$ cat config.mk
export PLATFORM = asap7
export DESIGN_NAME = apb_requester
export DESIGN_NICKNAME = d
export VERILOG_FILES = /design/src/rtl/apb_requester.sv
export SDC_FILE = /design/constraint.sdc
export NUM_CORES = 1
export LEC_CHECK = 0
export BUFFER_PORTS_ARGS = -buffer_cell BUFx2_ASAP7_75t_R
export CORE_AREA = 1.5 1.5 13.6 13.8
export CORNER = WC
export DETAILED_ROUTE_END_ITERATION = 10
export DIE_AREA = 0 0 15.1 15.3
export PLACE_DENSITY_LB_ADDON = 0.3
export SLEW_MARGIN = 20
export SYNTH_ARGS = -nofsm -noshare
export SYNTH_HDL_FRONTEND = slang
export SYNTH_SLANG_ARGS = --single-unit
$ cat constraint.sdc
# times in ps, capacitances in fF
create_clock -name clk -period 532 [get_ports clk]
set_input_delay 159.6 -clock clk [delete_from_list [all_inputs] [get_ports clk]]
set_output_delay 159.6 -clock clk [all_outputs]
set_load 5 [all_outputs]
$ cat src/rtl/apb_requester.sv
`default_nettype none
// ============================================================================
// Module   : apb_requester
// Brief    : APB4 requester turning valid/ready commands into APB transfers,
//            with a wait-state timeout and a valid/ready response port.
// Revision : 1.0 - initial release
// ============================================================================

module apb_requester #(
    parameter int ADDR_W  = 12,
    parameter int DATA_W  = 32,
    parameter int TIMEOUT = 255
) (
    input  logic                clk,
    input  logic                reset_n,
    input  logic                cmd_valid,
    output logic                cmd_ready,
    input  logic                cmd_write,
    input  logic [ADDR_W-1:0]   cmd_addr,
    input  logic [DATA_W-1:0]   cmd_wdata,
    input  logic [DATA_W/8-1:0] cmd_strb,
    output logic                rsp_valid,
    input  logic                rsp_ready,
    output logic [DATA_W-1:0]   rsp_rdata,
    output logic                rsp_err,
    output logic                rsp_timeout,
    output logic                psel,
    output logic                penable,
    output logic                pwrite,
    output logic [ADDR_W-1:0]   paddr,
    output logic [DATA_W-1:0]   pwdata,
    output logic [DATA_W/8-1:0] pstrb,
    input  logic                pready,
    input  logic                pslverr,
    input  logic [DATA_W-1:0]   prdata
);

    localparam int STRB_W = DATA_W / 8;
    localparam int CNT_W  = (TIMEOUT > 0) ? $clog2(TIMEOUT + 1) : 1;

    localparam logic [CNT_W-1:0] c_timeout = CNT_W'(TIMEOUT);
    localparam logic [1:0]       c_idle    = 2'd0;
    localparam logic [1:0]       c_setup   = 2'd1;
    localparam logic [1:0]       c_access  = 2'd2;
    localparam logic [1:0]       c_resp    = 2'd3;

    logic [1:0]        r_state,       w_state_nxt;
    logic [CNT_W-1:0]  r_cnt,         w_cnt_nxt;
    logic              r_cmd_ready,   w_cmd_ready_nxt;
    logic              r_psel,        w_psel_nxt;
    logic              r_penable,     w_penable_nxt;
    logic              r_pwrite,      w_pwrite_nxt;
    logic [ADDR_W-1:0] r_paddr,       w_paddr_nxt;
    logic [DATA_W-1:0] r_pwdata,      w_pwdata_nxt;
    logic [STRB_W-1:0] r_pstrb,       w_pstrb_nxt;
    logic              r_rsp_valid,   w_rsp_valid_nxt;
    logic [DATA_W-1:0] r_rsp_rdata,   w_rsp_rdata_nxt;
    logic              r_rsp_err,     w_rsp_err_nxt;
    logic              r_rsp_timeout, w_rsp_timeout_nxt;

    logic [CNT_W-1:0]  w_cnt_inc;
    logic              w_abort;

    // The compare uses the post-increment count, so the abort lands at the end
    // of the TIMEOUT-th consecutive low-pready ACCESS cycle.
    assign w_cnt_inc = (&r_cnt) ? r_cnt : r_cnt + 1'b1;
    assign w_abort   = (TIMEOUT != 0) && (w_cnt_inc == c_timeout);

    always_ff @(posedge clk or negedge reset_n) begin
        if (!reset_n) begin
            r_state       <= c_idle;
            r_cnt         <= '0;
            r_cmd_ready   <= 1'b1;
            r_psel        <= 1'b0;
            r_penable     <= 1'b0;
            r_pwrite      <= 1'b0;
            r_paddr       <= '0;
            r_pwdata      <= '0;
            r_pstrb       <= '0;
            r_rsp_valid   <= 1'b0;
            r_rsp_rdata   <= '0;
            r_rsp_err     <= 1'b0;
            r_rsp_timeout <= 1'b0;
        end else begin
            r_state       <= w_state_nxt;
            r_cnt         <= w_cnt_nxt;
            r_cmd_ready   <= w_cmd_ready_nxt;
            r_psel        <= w_psel_nxt;
            r_penable     <= w_penable_nxt;
            r_pwrite      <= w_pwrite_nxt;
            r_paddr       <= w_paddr_nxt;
            r_pwdata      <= w_pwdata_nxt;
            r_pstrb       <= w_pstrb_nxt;
            r_rsp_valid   <= w_rsp_valid_nxt;
            r_rsp_rdata   <= w_rsp_rdata_nxt;
            r_rsp_err     <= w_rsp_err_nxt;
            r_rsp_timeout <= w_rsp_timeout_nxt;
        end
    end

    always_comb begin
        w_state_nxt       = r_state;
        w_cnt_nxt         = r_cnt;
        w_cmd_ready_nxt   = r_cmd_ready;
        w_psel_nxt        = r_psel;
        w_penable_nxt     = r_penable;
        w_pwrite_nxt      = r_pwrite;
        w_paddr_nxt       = r_paddr;
        w_pwdata_nxt      = r_pwdata;
        w_pstrb_nxt       = r_pstrb;
        w_rsp_valid_nxt   = r_rsp_valid;
        w_rsp_rdata_nxt   = r_rsp_rdata;
        w_rsp_err_nxt     = r_rsp_err;
        w_rsp_timeout_nxt = r_rsp_timeout;

        case (r_state)
            c_idle: begin
                if (cmd_valid) begin
                    w_pwrite_nxt    = cmd_write;
                    w_paddr_nxt     = cmd_addr;
                    w_pwdata_nxt    = cmd_wdata;
                    w_pstrb_nxt     = cmd_write ? cmd_strb : '0;
                    w_cnt_nxt       = '0;
                    w_psel_nxt      = 1'b1;
                    w_cmd_ready_nxt = 1'b0;
                    w_state_nxt     = c_setup;
                end
            end
            c_setup: begin
                w_penable_nxt = 1'b1;
                w_state_nxt   = c_access;
            end
            c_access: begin
                if (pready) begin
                    w_rsp_rdata_nxt   = r_pwrite ? '0 : prdata;
                    w_rsp_err_nxt     = pslverr;
                    w_rsp_timeout_nxt = 1'b0;
                    w_rsp_valid_nxt   = 1'b1;
                    w_psel_nxt        = 1'b0;
                    w_penable_nxt     = 1'b0;
                    w_state_nxt       = c_resp;
                end else if (w_abort) begin
                    w_rsp_rdata_nxt   = '0;
                    w_rsp_err_nxt     = 1'b1;
                    w_rsp_timeout_nxt = 1'b1;
                    w_rsp_valid_nxt   = 1'b1;
                    w_psel_nxt        = 1'b0;
                    w_penable_nxt     = 1'b0;
                    w_state_nxt       = c_resp;
                end else begin
                    w_cnt_nxt = w_cnt_inc;
                end
            end
            c_resp: begin
                if (rsp_ready) begin
                    w_rsp_valid_nxt = 1'b0;
                    w_cmd_ready_nxt = 1'b1;
                    w_state_nxt     = c_idle;
                end
            end
            default: begin
                w_psel_nxt      = 1'b0;
                w_penable_nxt   = 1'b0;
                w_rsp_valid_nxt = 1'b0;
                w_cmd_ready_nxt = 1'b1;
                w_state_nxt     = c_idle;
            end
        endcase
    end

    assign cmd_ready   = r_cmd_ready;
    assign psel        = r_psel;
    assign penable     = r_penable;
    assign pwrite      = r_pwrite;
    assign paddr       = r_paddr;
    assign pwdata      = r_pwdata;
    assign pstrb       = r_pstrb;
    assign rsp_valid   = r_rsp_valid;
    assign rsp_rdata   = r_rsp_rdata;
    assign rsp_err     = r_rsp_err;
    assign rsp_timeout = r_rsp_timeout;

endmodule

`default_nettype wire

==> impl_metrics.yaml, run 1 <==
layout:
  fillCellCount: 809
  multi_input_area_um2: 20.9
  syn2layout_area_growth_pct: 31.0
  nets: 793
  final_cells: 800
  drive_gt1_frac: 0.370
  n_antenna_cell: 0
  seq_area_um2: 36.8
  fin_util: 0.576
floorplan:
  start_util: 0.440
  die_y_um: 15.3
  core_area_um2: 146
  io_pins: 174
  dieArea_um2: 231
  fp.dieW_um: 15.1
  std_cell_rows: 45
route:
  wl_um: 1500
  route.detailed.drc: 0
  viasPerCell: 6.26
  num_vias: 5008
  wire_per_inst_um: 1.88
  first_iter_violations: 150
  ant_nets: 0
  first_pass_iters: 4
global_routing:
  grt_use_m3: 0.147
  grt_util_m4: 0.0269
  m2_usage: 0.180
  grt_usage: 0.0802
  grt_max_degree: 47
  grt_pass1_vias: 4653
  grt_overflow: 0
  grt_pass1_wl_um: 2350
  gr-max-usage-layer: "M2"
setup_path:
  worstPathArrival_ps: 589
  cpLargestDelayFamily: "compound AO/OA/AOI/OAI gates"
  end_kind: "flip-flop"
  cp-start-kind: "flip-flop"
  r2r_slack_ps: 35
  crit_fanout: 23
  critPathBufInv: 1
  r2r-start: "r_cnt[0]$_DFFE_PN0P_"
  critPathSlowestCell: "DFFASRHQNx1"
  critPathKind: "flip-flop to flip-flop"
  max_stage_delay_ps: 132
  cp.required_ps: 624
  reg2regPathDepth: 6
  crit_path_cell_trace: "OR5x1 > OR2x2 > AO211x2 > AO21x2 > BUFx6f > AO21x1"
  reg2reg_to: "rsp_rdata[7]$_DFFE_PN0P_"
synth:
  synth_cells: 441
  synthTopCellsByArea: "DFFASRHQNx1 (57%), AO21x1 (12%), AND2x2 (6.7%)"
  synth_cell_types: 26
  synth_seq_cells: 97
  syn_area_um2: 64.4
  avgSynthCellArea_um2: 0.146
  synth_top_area_frac: 0.571
  synthFlopType: "DFFASRHQNx1"
  yosysTopAreaCell: "DFFASRHQNx1"
  synth_common_cells: "DFFASRHQNx1 (97), INVx1 (97), AO21x1 (87), AND2x2 (49), AND4x1 (33)"
  ys_seq_area_frac: 0.571
  postSynth.asyncResetShare: 1.00
  ys_warn_count: 1
timing:
  slew_violations: 0
  setup_violations: 0
  finalCritPeriodShare: 0.934
  final_hold_viol_count: 0
  setup_slack_ps: 35.1
  worstMarginPinSlew_ps: 190
  rsz0062_at_grt: "false"
  fmax_ghz: 2.01
  setup_tns_ps: 0
  skew_ps: 7.55
  period_minus_slack_ps: 497
  relSlewSlack: 0.408
pwr:
  sw_frac_of_total: 0.433
  ir_drop_mv: 2.20
  pwr-share-clk: 0.117
  p_comb_frac: 0.524
  p_total_uw: 804
  p_int_uw: 455
  switchingPower_uw: 348
  p_per_area_nw_per_um2: 9540
  seqPwrFrac: 0.359
  leakage_uw: 0.810
cts:
  cts_made_buffers: 9
  root_buffer: "BUFx4"
  cts_resized: 0
  path_clk_slew_ps: 43
  cts_setup_buffers: 0
  clk_latency_ps: 96
  clock_sinks: 97
  clockBufferDepth: 2
  cts_hold_buf: 0
  cts_tree: "built"
  h-tree-depth: 3
job:
  maxCapViolCount: 0
placed_design:
  dp_hpwl_um: 1160
  gp_congestion: 0.582
  place_ws_ps: 46.3
  dp_cells: 785
  port_buffers: 173
hold_path:
  hp-class: "primary input to asynchronous set/reset pin"
run_status:
  status: "finished, final reports clean"
-- per-layer routing --
metal / routed length [µm] / up-vias
M3: 672 / 385
M4: 181 / 104
M5: 107 / 2
M6: 1 / 0
M1: - / 1837
M7: 0 / -
M2: 540 / 2680
-- cells in the final DEF (no fill, tap or decap), types with 4 or more instances in the layout --
cell type / instances
TIEHIx1: 97
AND2x2: 49
DFFASRHQNx1: 97
BUFx6f: 4
BUFx4: 10
OAI22x1: 4
INVx1: 97
BUFx2: 180
NAND2x1: 5
OR3x1: 4
AND3x1: 9
AND4x1: 33
AO21x1: 86
-- layout make-up --
class / instances / area share
Sequential cell: 97 / 0.436
Multi-Input combinational cell: 218 / 0.247
Timing Repair Buffer: 186 / 0.165
Inverter: 97 / 0.0503
Tie cell: 97 / 0.0503
Tap cell: 90 / 0.0311
Clock buffer: 12 / 0.0163
Clock inverter: 3 / 0.00346
-- stage by stage --
stage,instance area (µm²),hold WS [ps]
after floorplan,68.6,78.8
after global placement,82.7,83.9
after detailed placement,82.7,85.3
after CTS,84.3,84.4
after global routing,84.3,81.6
final,84.3,81.2
-- power by group through the flow --
stage          Clock [µW]  Combinational, µW  Sequential [µW]
2_1_floorplan           0                318              290
3_5_place_dp            0                422              294
4_1_cts              95.1                424              289
6_report             93.8                421              289
3_3_place_gp            0                419              293
5_1_grt               100                440              293
-- flip-flops by register name (all words and copies together) (netlist names), 2 cells and up --
signal	cells
paddr	12
r_state	2
rsp_rdata	32
pwdata	32
r_cnt	8
pstrb	4
-- cell families (layout without fill, tap and decap cells) --
logic type             Yosys count  after routing  share of synthesized area
AO/OA/AOI/OAI                  105            105                      0.158
XOR/XNOR                         3              3                    0.00748
buffers and inverters          125            298                      0.104
flip-flops                      97             97                      0.571
other                            1             97                   0.000680
AND/OR/NAND/NOR                110            110                      0.158
-- how the worst max path moves through the flow --
stage / from / end / slack (ps) / cells after the start
after floorplan: r_cnt[3]$_DFFE_PN0P_ / rsp_timeout$_DFFE_PN0P_ / 78 / 7
after detailed placement: r_cnt[0]$_DFFE_PN0P_ / rsp_rdata[7]$_DFFE_PN0P_ / 46 / 6
final: r_cnt[0]$_DFFE_PN0P_ / rsp_rdata[7]$_DFFE_PN0P_ / 35 / 6
after global routing: r_cnt[0]$_DFFE_PN0P_ / rsp_rdata[23]$_DFFE_PN0P_ / 23 / 6
after global placement: r_cnt[0]$_DFFE_PN0P_ / rsp_rdata[20]$_DFFE_PN0P_ / 55 / 6
after CTS: r_cnt[0]$_DFFE_PN0P_ / rsp_rdata[22]$_DFFE_PN0P_ / 39 / 6
Note: power is estimated with default switching activity, not from simulation.
==> run 2: changes to the inputs <==
- RECOVER_POWER: not set -> 100
==> run 2 against run 1 <==
Net effect: register-to-register slack hardly changed; via count is 0.14% higher; die area stayed put; largest cell class unchanged; largest power group unchanged.
==> impl_metrics.yaml, run 2 (synthesis results as in run 1) <==
run_status:
  status: "finished, final reports clean"
setup_path:
  r2r-start: "r_cnt[0]$_DFFE_PN0P_"
  crit_end: "rsp_rdata[7]$_DFFE_PN0P_"
  cp-startpoint: "r_cnt[0]$_DFFE_PN0P_"
  end_kind: "flip-flop"
  cp-start-kind: "flip-flop"
  worstPathArrival_ps: 588
  reg2reg_to: "rsp_rdata[7]$_DFFE_PN0P_"
  max_stage_delay_ps: 132
  critPathKind: "flip-flop to flip-flop"
  crit_path_cell_trace: "OR5x1 > OR2x2 > AO211x2 > AO21x2 > BUFx6f > AO21x1"
  cp.required_ps: 624
  crit_fanout: 23
  reg2regPathDepth: 6
  r2r_slack_ps: 36
  critPathSlowestCell: "DFFASRHQNx1"
pwr:
  ir_drop_mv: 2.20
  p_per_area_nw_per_um2: 9540
  leakage_uw: 0.805
layout:
  fillCellCount: 809
  final_common_cell: "BUFx2"
  n_antenna_cell: 0
  drive_gt1_frac: 0.370
  nets: 793
  syn2layout_area_growth_pct: 30.8
  final_cell_mix: "BUFx2 (184), INVx1 (97), DFFASRHQNx1 (97), TIEHIx1 (97), AO21x1 (86)"
timing:
  period_minus_slack_ps: 496
  worstMarginPinSlew_ps: 319
  slew_violations: 0
  relSlewSlack: 0.00346
  whs_ps: 84.4
  finalCritPeriodShare: 0.933
  final_hold_viol_count: 0
  skew_ps: 7.54
  setup_slack_ps: 35.9
  setup_tns_ps: 0
  setup_violations: 0
  fmax_ghz: 2.02
  rsz0062_at_grt: "false"
route:
  num_vias: 5015
  first_pass_iters: 4
  route.detailed.drc: 0
  first_iter_violations: 167
  wl_um: 1500
  ant_nets: 0
  wire_per_inst_um: 1.88
  viasPerCell: 6.27
placed_design:
  place_ws_ps: 46.3
  gp_congestion: 0.582
  port_buffers: 173
  dp_hpwl_um: 1160
global_routing:
  grt_overflow: 0
  grt_pass1_vias: 4653
  grt_max_degree: 47
  grt_usage: 0.0802
  grt_pass1_wl_um: 2350
cts:
  clock_sinks: 97
  root_buffer: "BUFx4"
  cts_setup_buffers: 0
  cts_resized: 0
  clk_latency_ps: 95
  cts_tree: "built"
  cts_hold_buf: 0
  clockBufferDepth: 2
  h-tree-depth: 3
  cts_made_buffers: 9
  path_clk_slew_ps: 41
floorplan:
  start_util: 0.440
  io_pins: 174
  std_cell_rows: 45
  dieArea_um2: 231
  die_y_um: 15.3
  core_area_um2: 146
  fp.dieW_um: 15.1
hold_path:
  hp-class: "flip-flop to flip-flop"
job:
  maxCapViolCount: 0
run 2: through the flow:
stage | std cells | total power (µW) | util | cell area [µm²]
after CTS | 800 | 809 | 0.576 | 84.3
final | 800 | 803 | 0.575 | 84.2
after detailed placement | 785 | 717 | 0.565 | 82.7
after global routing | 800 | 833 | 0.575 | 84.2
after global placement | 785 | 713 | 0.565 | 82.7
after floorplan | 537 | 608 | - | 68.6
run 2: area by class of cell:
type	instances	area [µm²]	area share
clock inverter	3	0.292	0.00346
sequential	97	36.8	0.437
clock buffer	12	1.37	0.0163
timing repair buffer	186	13.8	0.164
multi-input combinational	218	20.9	0.248
tie	97	4.24	0.0504
tap	90	2.62	0.0312
inverter	97	4.24	0.0504
run 2: power breakdown:
part / switching (µW) / internal, µW / leakage [µW]
Sequential: 28.1 / 261 / 0.216
Combinational: 265 / 155 / 0.561
Clock: 54.6 / 39.2 / 0.0283
Total: 347 / 455 / 0.805
run 2: worst min path at each step:
stage / to / cells after the start / slack (ps) / from
after CTS: rsp_valid$_DFFE_PN0P_ / 1 / 84 / rsp_valid$_DFFE_PN0P_
after global placement: rsp_valid$_DFFE_PN0P_ / 1 / 84 / rsp_valid$_DFFE_PN0P_
after floorplan: rsp_valid$_DFFE_PN0P_ / 1 / 79 / rsp_valid$_DFFE_PN0P_
after detailed placement: rsp_valid$_DFFE_PN0P_ / 1 / 85 / rsp_valid$_DFFE_PN0P_
after global routing: pwdata[7]$_DFFE_PN0P_ / 2 / 85 / cmd_wdata[7]
final: rsp_valid$_DFFE_PN0P_ / 1 / 84 / rsp_valid$_DFFE_PN0P_
run 2: metal layers:
metal / global-route usage / wire length (µm)
M6: 0 / 0
M2: 0.180 / 535
M3: 0.147 / 671
M7: 0 / 0
M4: 0.0269 / 186
M5: 0.0432 / 107
run 2: worst max-delay path, delay by kind of cell (launching register included):
kind | cells | cell delay, ps
flops | 1 | 132
simple gates | 2 | 142
buf+inv | 1 | 56
compound gates | 3 | 158
==> run 3: changes to the inputs <==
- CORE_AREA: 1.5 1.5 13.6 13.8 -> 1.5 1.5 13.2 13.4
- DIE_AREA: 0 0 15.1 15.3 -> 0 0 14.7 14.9
==> run 3 against run 2 <==
Net effect: power down 1.1%; critical path type unchanged; worst hold slack worse by 0.69 ps; cell count down 0.38%.
==> impl_metrics.yaml, run 3 (synthesis results as in run 1) <==
placed_design:
  port_buffers: 173
  gp_congestion: 0.570
  dpl_cell_area_um2: 82.5
  dp_hpwl_um: 1190
cts:
  cts_made_buffers: 9
  clk_latency_ps: 95
  cts_setup_buffers: 0
  root_buffer: "BUFx4"
  cts_hold_buf: 0
  clockBufferDepth: 2
  cts_tree: "built"
  clock_sinks: 97
  h-tree-depth: 3
  path_clk_slew_ps: 39
  cts_resized: 0
timing:
  rsz0062_at_grt: "false"
  worstMarginPinSlew_ps: 272
  period_minus_slack_ps: 489
  setup_tns_ps: 0
  relSlewSlack: 0.151
  final_hold_viol_count: 0
  slew_violations: 0
  skew_ps: 7.27
  setup_violations: 0
  finalCritPeriodShare: 0.919
  fmax_ghz: 2.05
hold_path:
  hp-class: "flip-flop to flip-flop"
setup_path:
  crit_path_cell_trace: "OR5x1 > OR2x2 > AO211x2 > AO21x2 > BUFx6f > AO21x1"
  worstPathArrival_ps: 580
  end_kind: "flip-flop"
  crit_fanout: 29
  critPathKind: "flip-flop to flip-flop"
  critPathSlowestCell: "DFFASRHQNx1"
  cp.required_ps: 623
  cp-start-kind: "flip-flop"
  max_stage_delay_ps: 132
  r2r_slack_ps: 43
layout:
  post-route-cell-area_um2: 83.8
  n_antenna_cell: 0
  syn2layout_area_growth_pct: 30.2
  multi_input_area_um2: 20.9
  seq_area_um2: 36.8
  final_common_cell: "BUFx2"
  drive_gt1_frac: 0.371
  fillCellCount: 745
  final_cell_mix: "BUFx2 (189), INVx1 (97), DFFASRHQNx1 (97), TIEHIx1 (97), AO21x1 (86)"
  nets: 794
floorplan:
  core_area_um2: 135
  fp.dieW_um: 14.7
  io_pins: 174
  dieArea_um2: 219
  std_cell_rows: 43
  die_y_um: 14.9
  start_util: 0.475
global_routing:
  grt_max_degree: 42
  grt_usage: 0.0834
  grt_overflow: 0
  grt_pass1_wl_um: 2350
  grt_pass1_vias: 4670
pwr:
  p_per_area_nw_per_um2: 9480
  leakage_uw: 0.796
  ir_drop_mv: 3.08
job:
  maxCapViolCount: 0
run_status:
  status: "finished, final reports clean"
route:
  first_pass_iters: 2
  ant_nets: 0
  route.detailed.drc: 0
  wl_um: 1510
  first_iter_violations: 122
  wire_per_inst_um: 1.89
  viasPerCell: 6.20
  num_vias: 4943
-- run 3: final cells by class --
cell class | instances | area share
inverters | 97 | 0.0506
tie cells | 97 | 0.0506
repair buffers | 187 | 0.164
clock inverters | 2 | 0.00209
clock buffers | 13 | 0.0157
well taps | 86 | 0.0299
multi-input cells | 218 | 0.249
flip-flops and latches | 97 | 0.439
-- run 3: critical path, delay by kind of cell (launching register included) --
kind | cells | cell delay (ps)
flops | 1 | 132
buf+inv | 1 | 52
simple gates | 2 | 144
compound gates | 3 | 149
-- run 3: worst paths after layout --
path	startpoint	to	cells after the start
worst min register to register	rsp_valid$_DFFE_PN0P_	rsp_valid$_DFFE_PN0P_	1
min in group asynchronous	reset_n	paddr[2]$_DFFE_PN0P_	1
worst min-delay path	rsp_valid$_DFFE_PN0P_	rsp_valid$_DFFE_PN0P_	1
worst max register to register	r_cnt[0]$_DFFE_PN0P_	rsp_rdata[25]$_DFFE_PN0P_	6
worst max-delay path	r_cnt[0]$_DFFE_PN0P_	rsp_rdata[25]$_DFFE_PN0P_	6
max in group asynchronous	reset_n	pwdata[2]$_DFFE_PN0P_	2
-- run 3: through the flow --
step / util / setup slack [ps] / total power, µW / instances / hold slack, ps
detailed placement: 0.609 / 54.2 / 716 / 782 / 85.4
global placement: 0.609 / 67.7 / 710 / 782 / 84.0
CTS: 0.620 / 48.8 / 800 / 797 / 84.6
global route: 0.619 / 32.9 / 823 / 797 / 86.4
floorplan: - / 78.3 / 608 / 537 / 78.8
finish: 0.619 / 43.2 / 795 / 797 / 83.7
-- run 3: layer usage --
metal | wire [µm] | GRT usage | part of all wire
M2 | 533 | 0.180 | 0.35
M6 | 0 | 0 | 0
M3 | 686 | 0.155 | 0.45
M7 | 0 | 0 | 0
M5 | 119 | 0.0465 | 0.079
M4 | 168 | 0.0317 | 0.11
-- run 3: report_power, final --
group | total (µW) | switching, µW | internal (µW)
registers | 290 | 28.6 | 261
logic | 418 | 264 | 153
clock network | 86.8 | 52.1 | 34.7
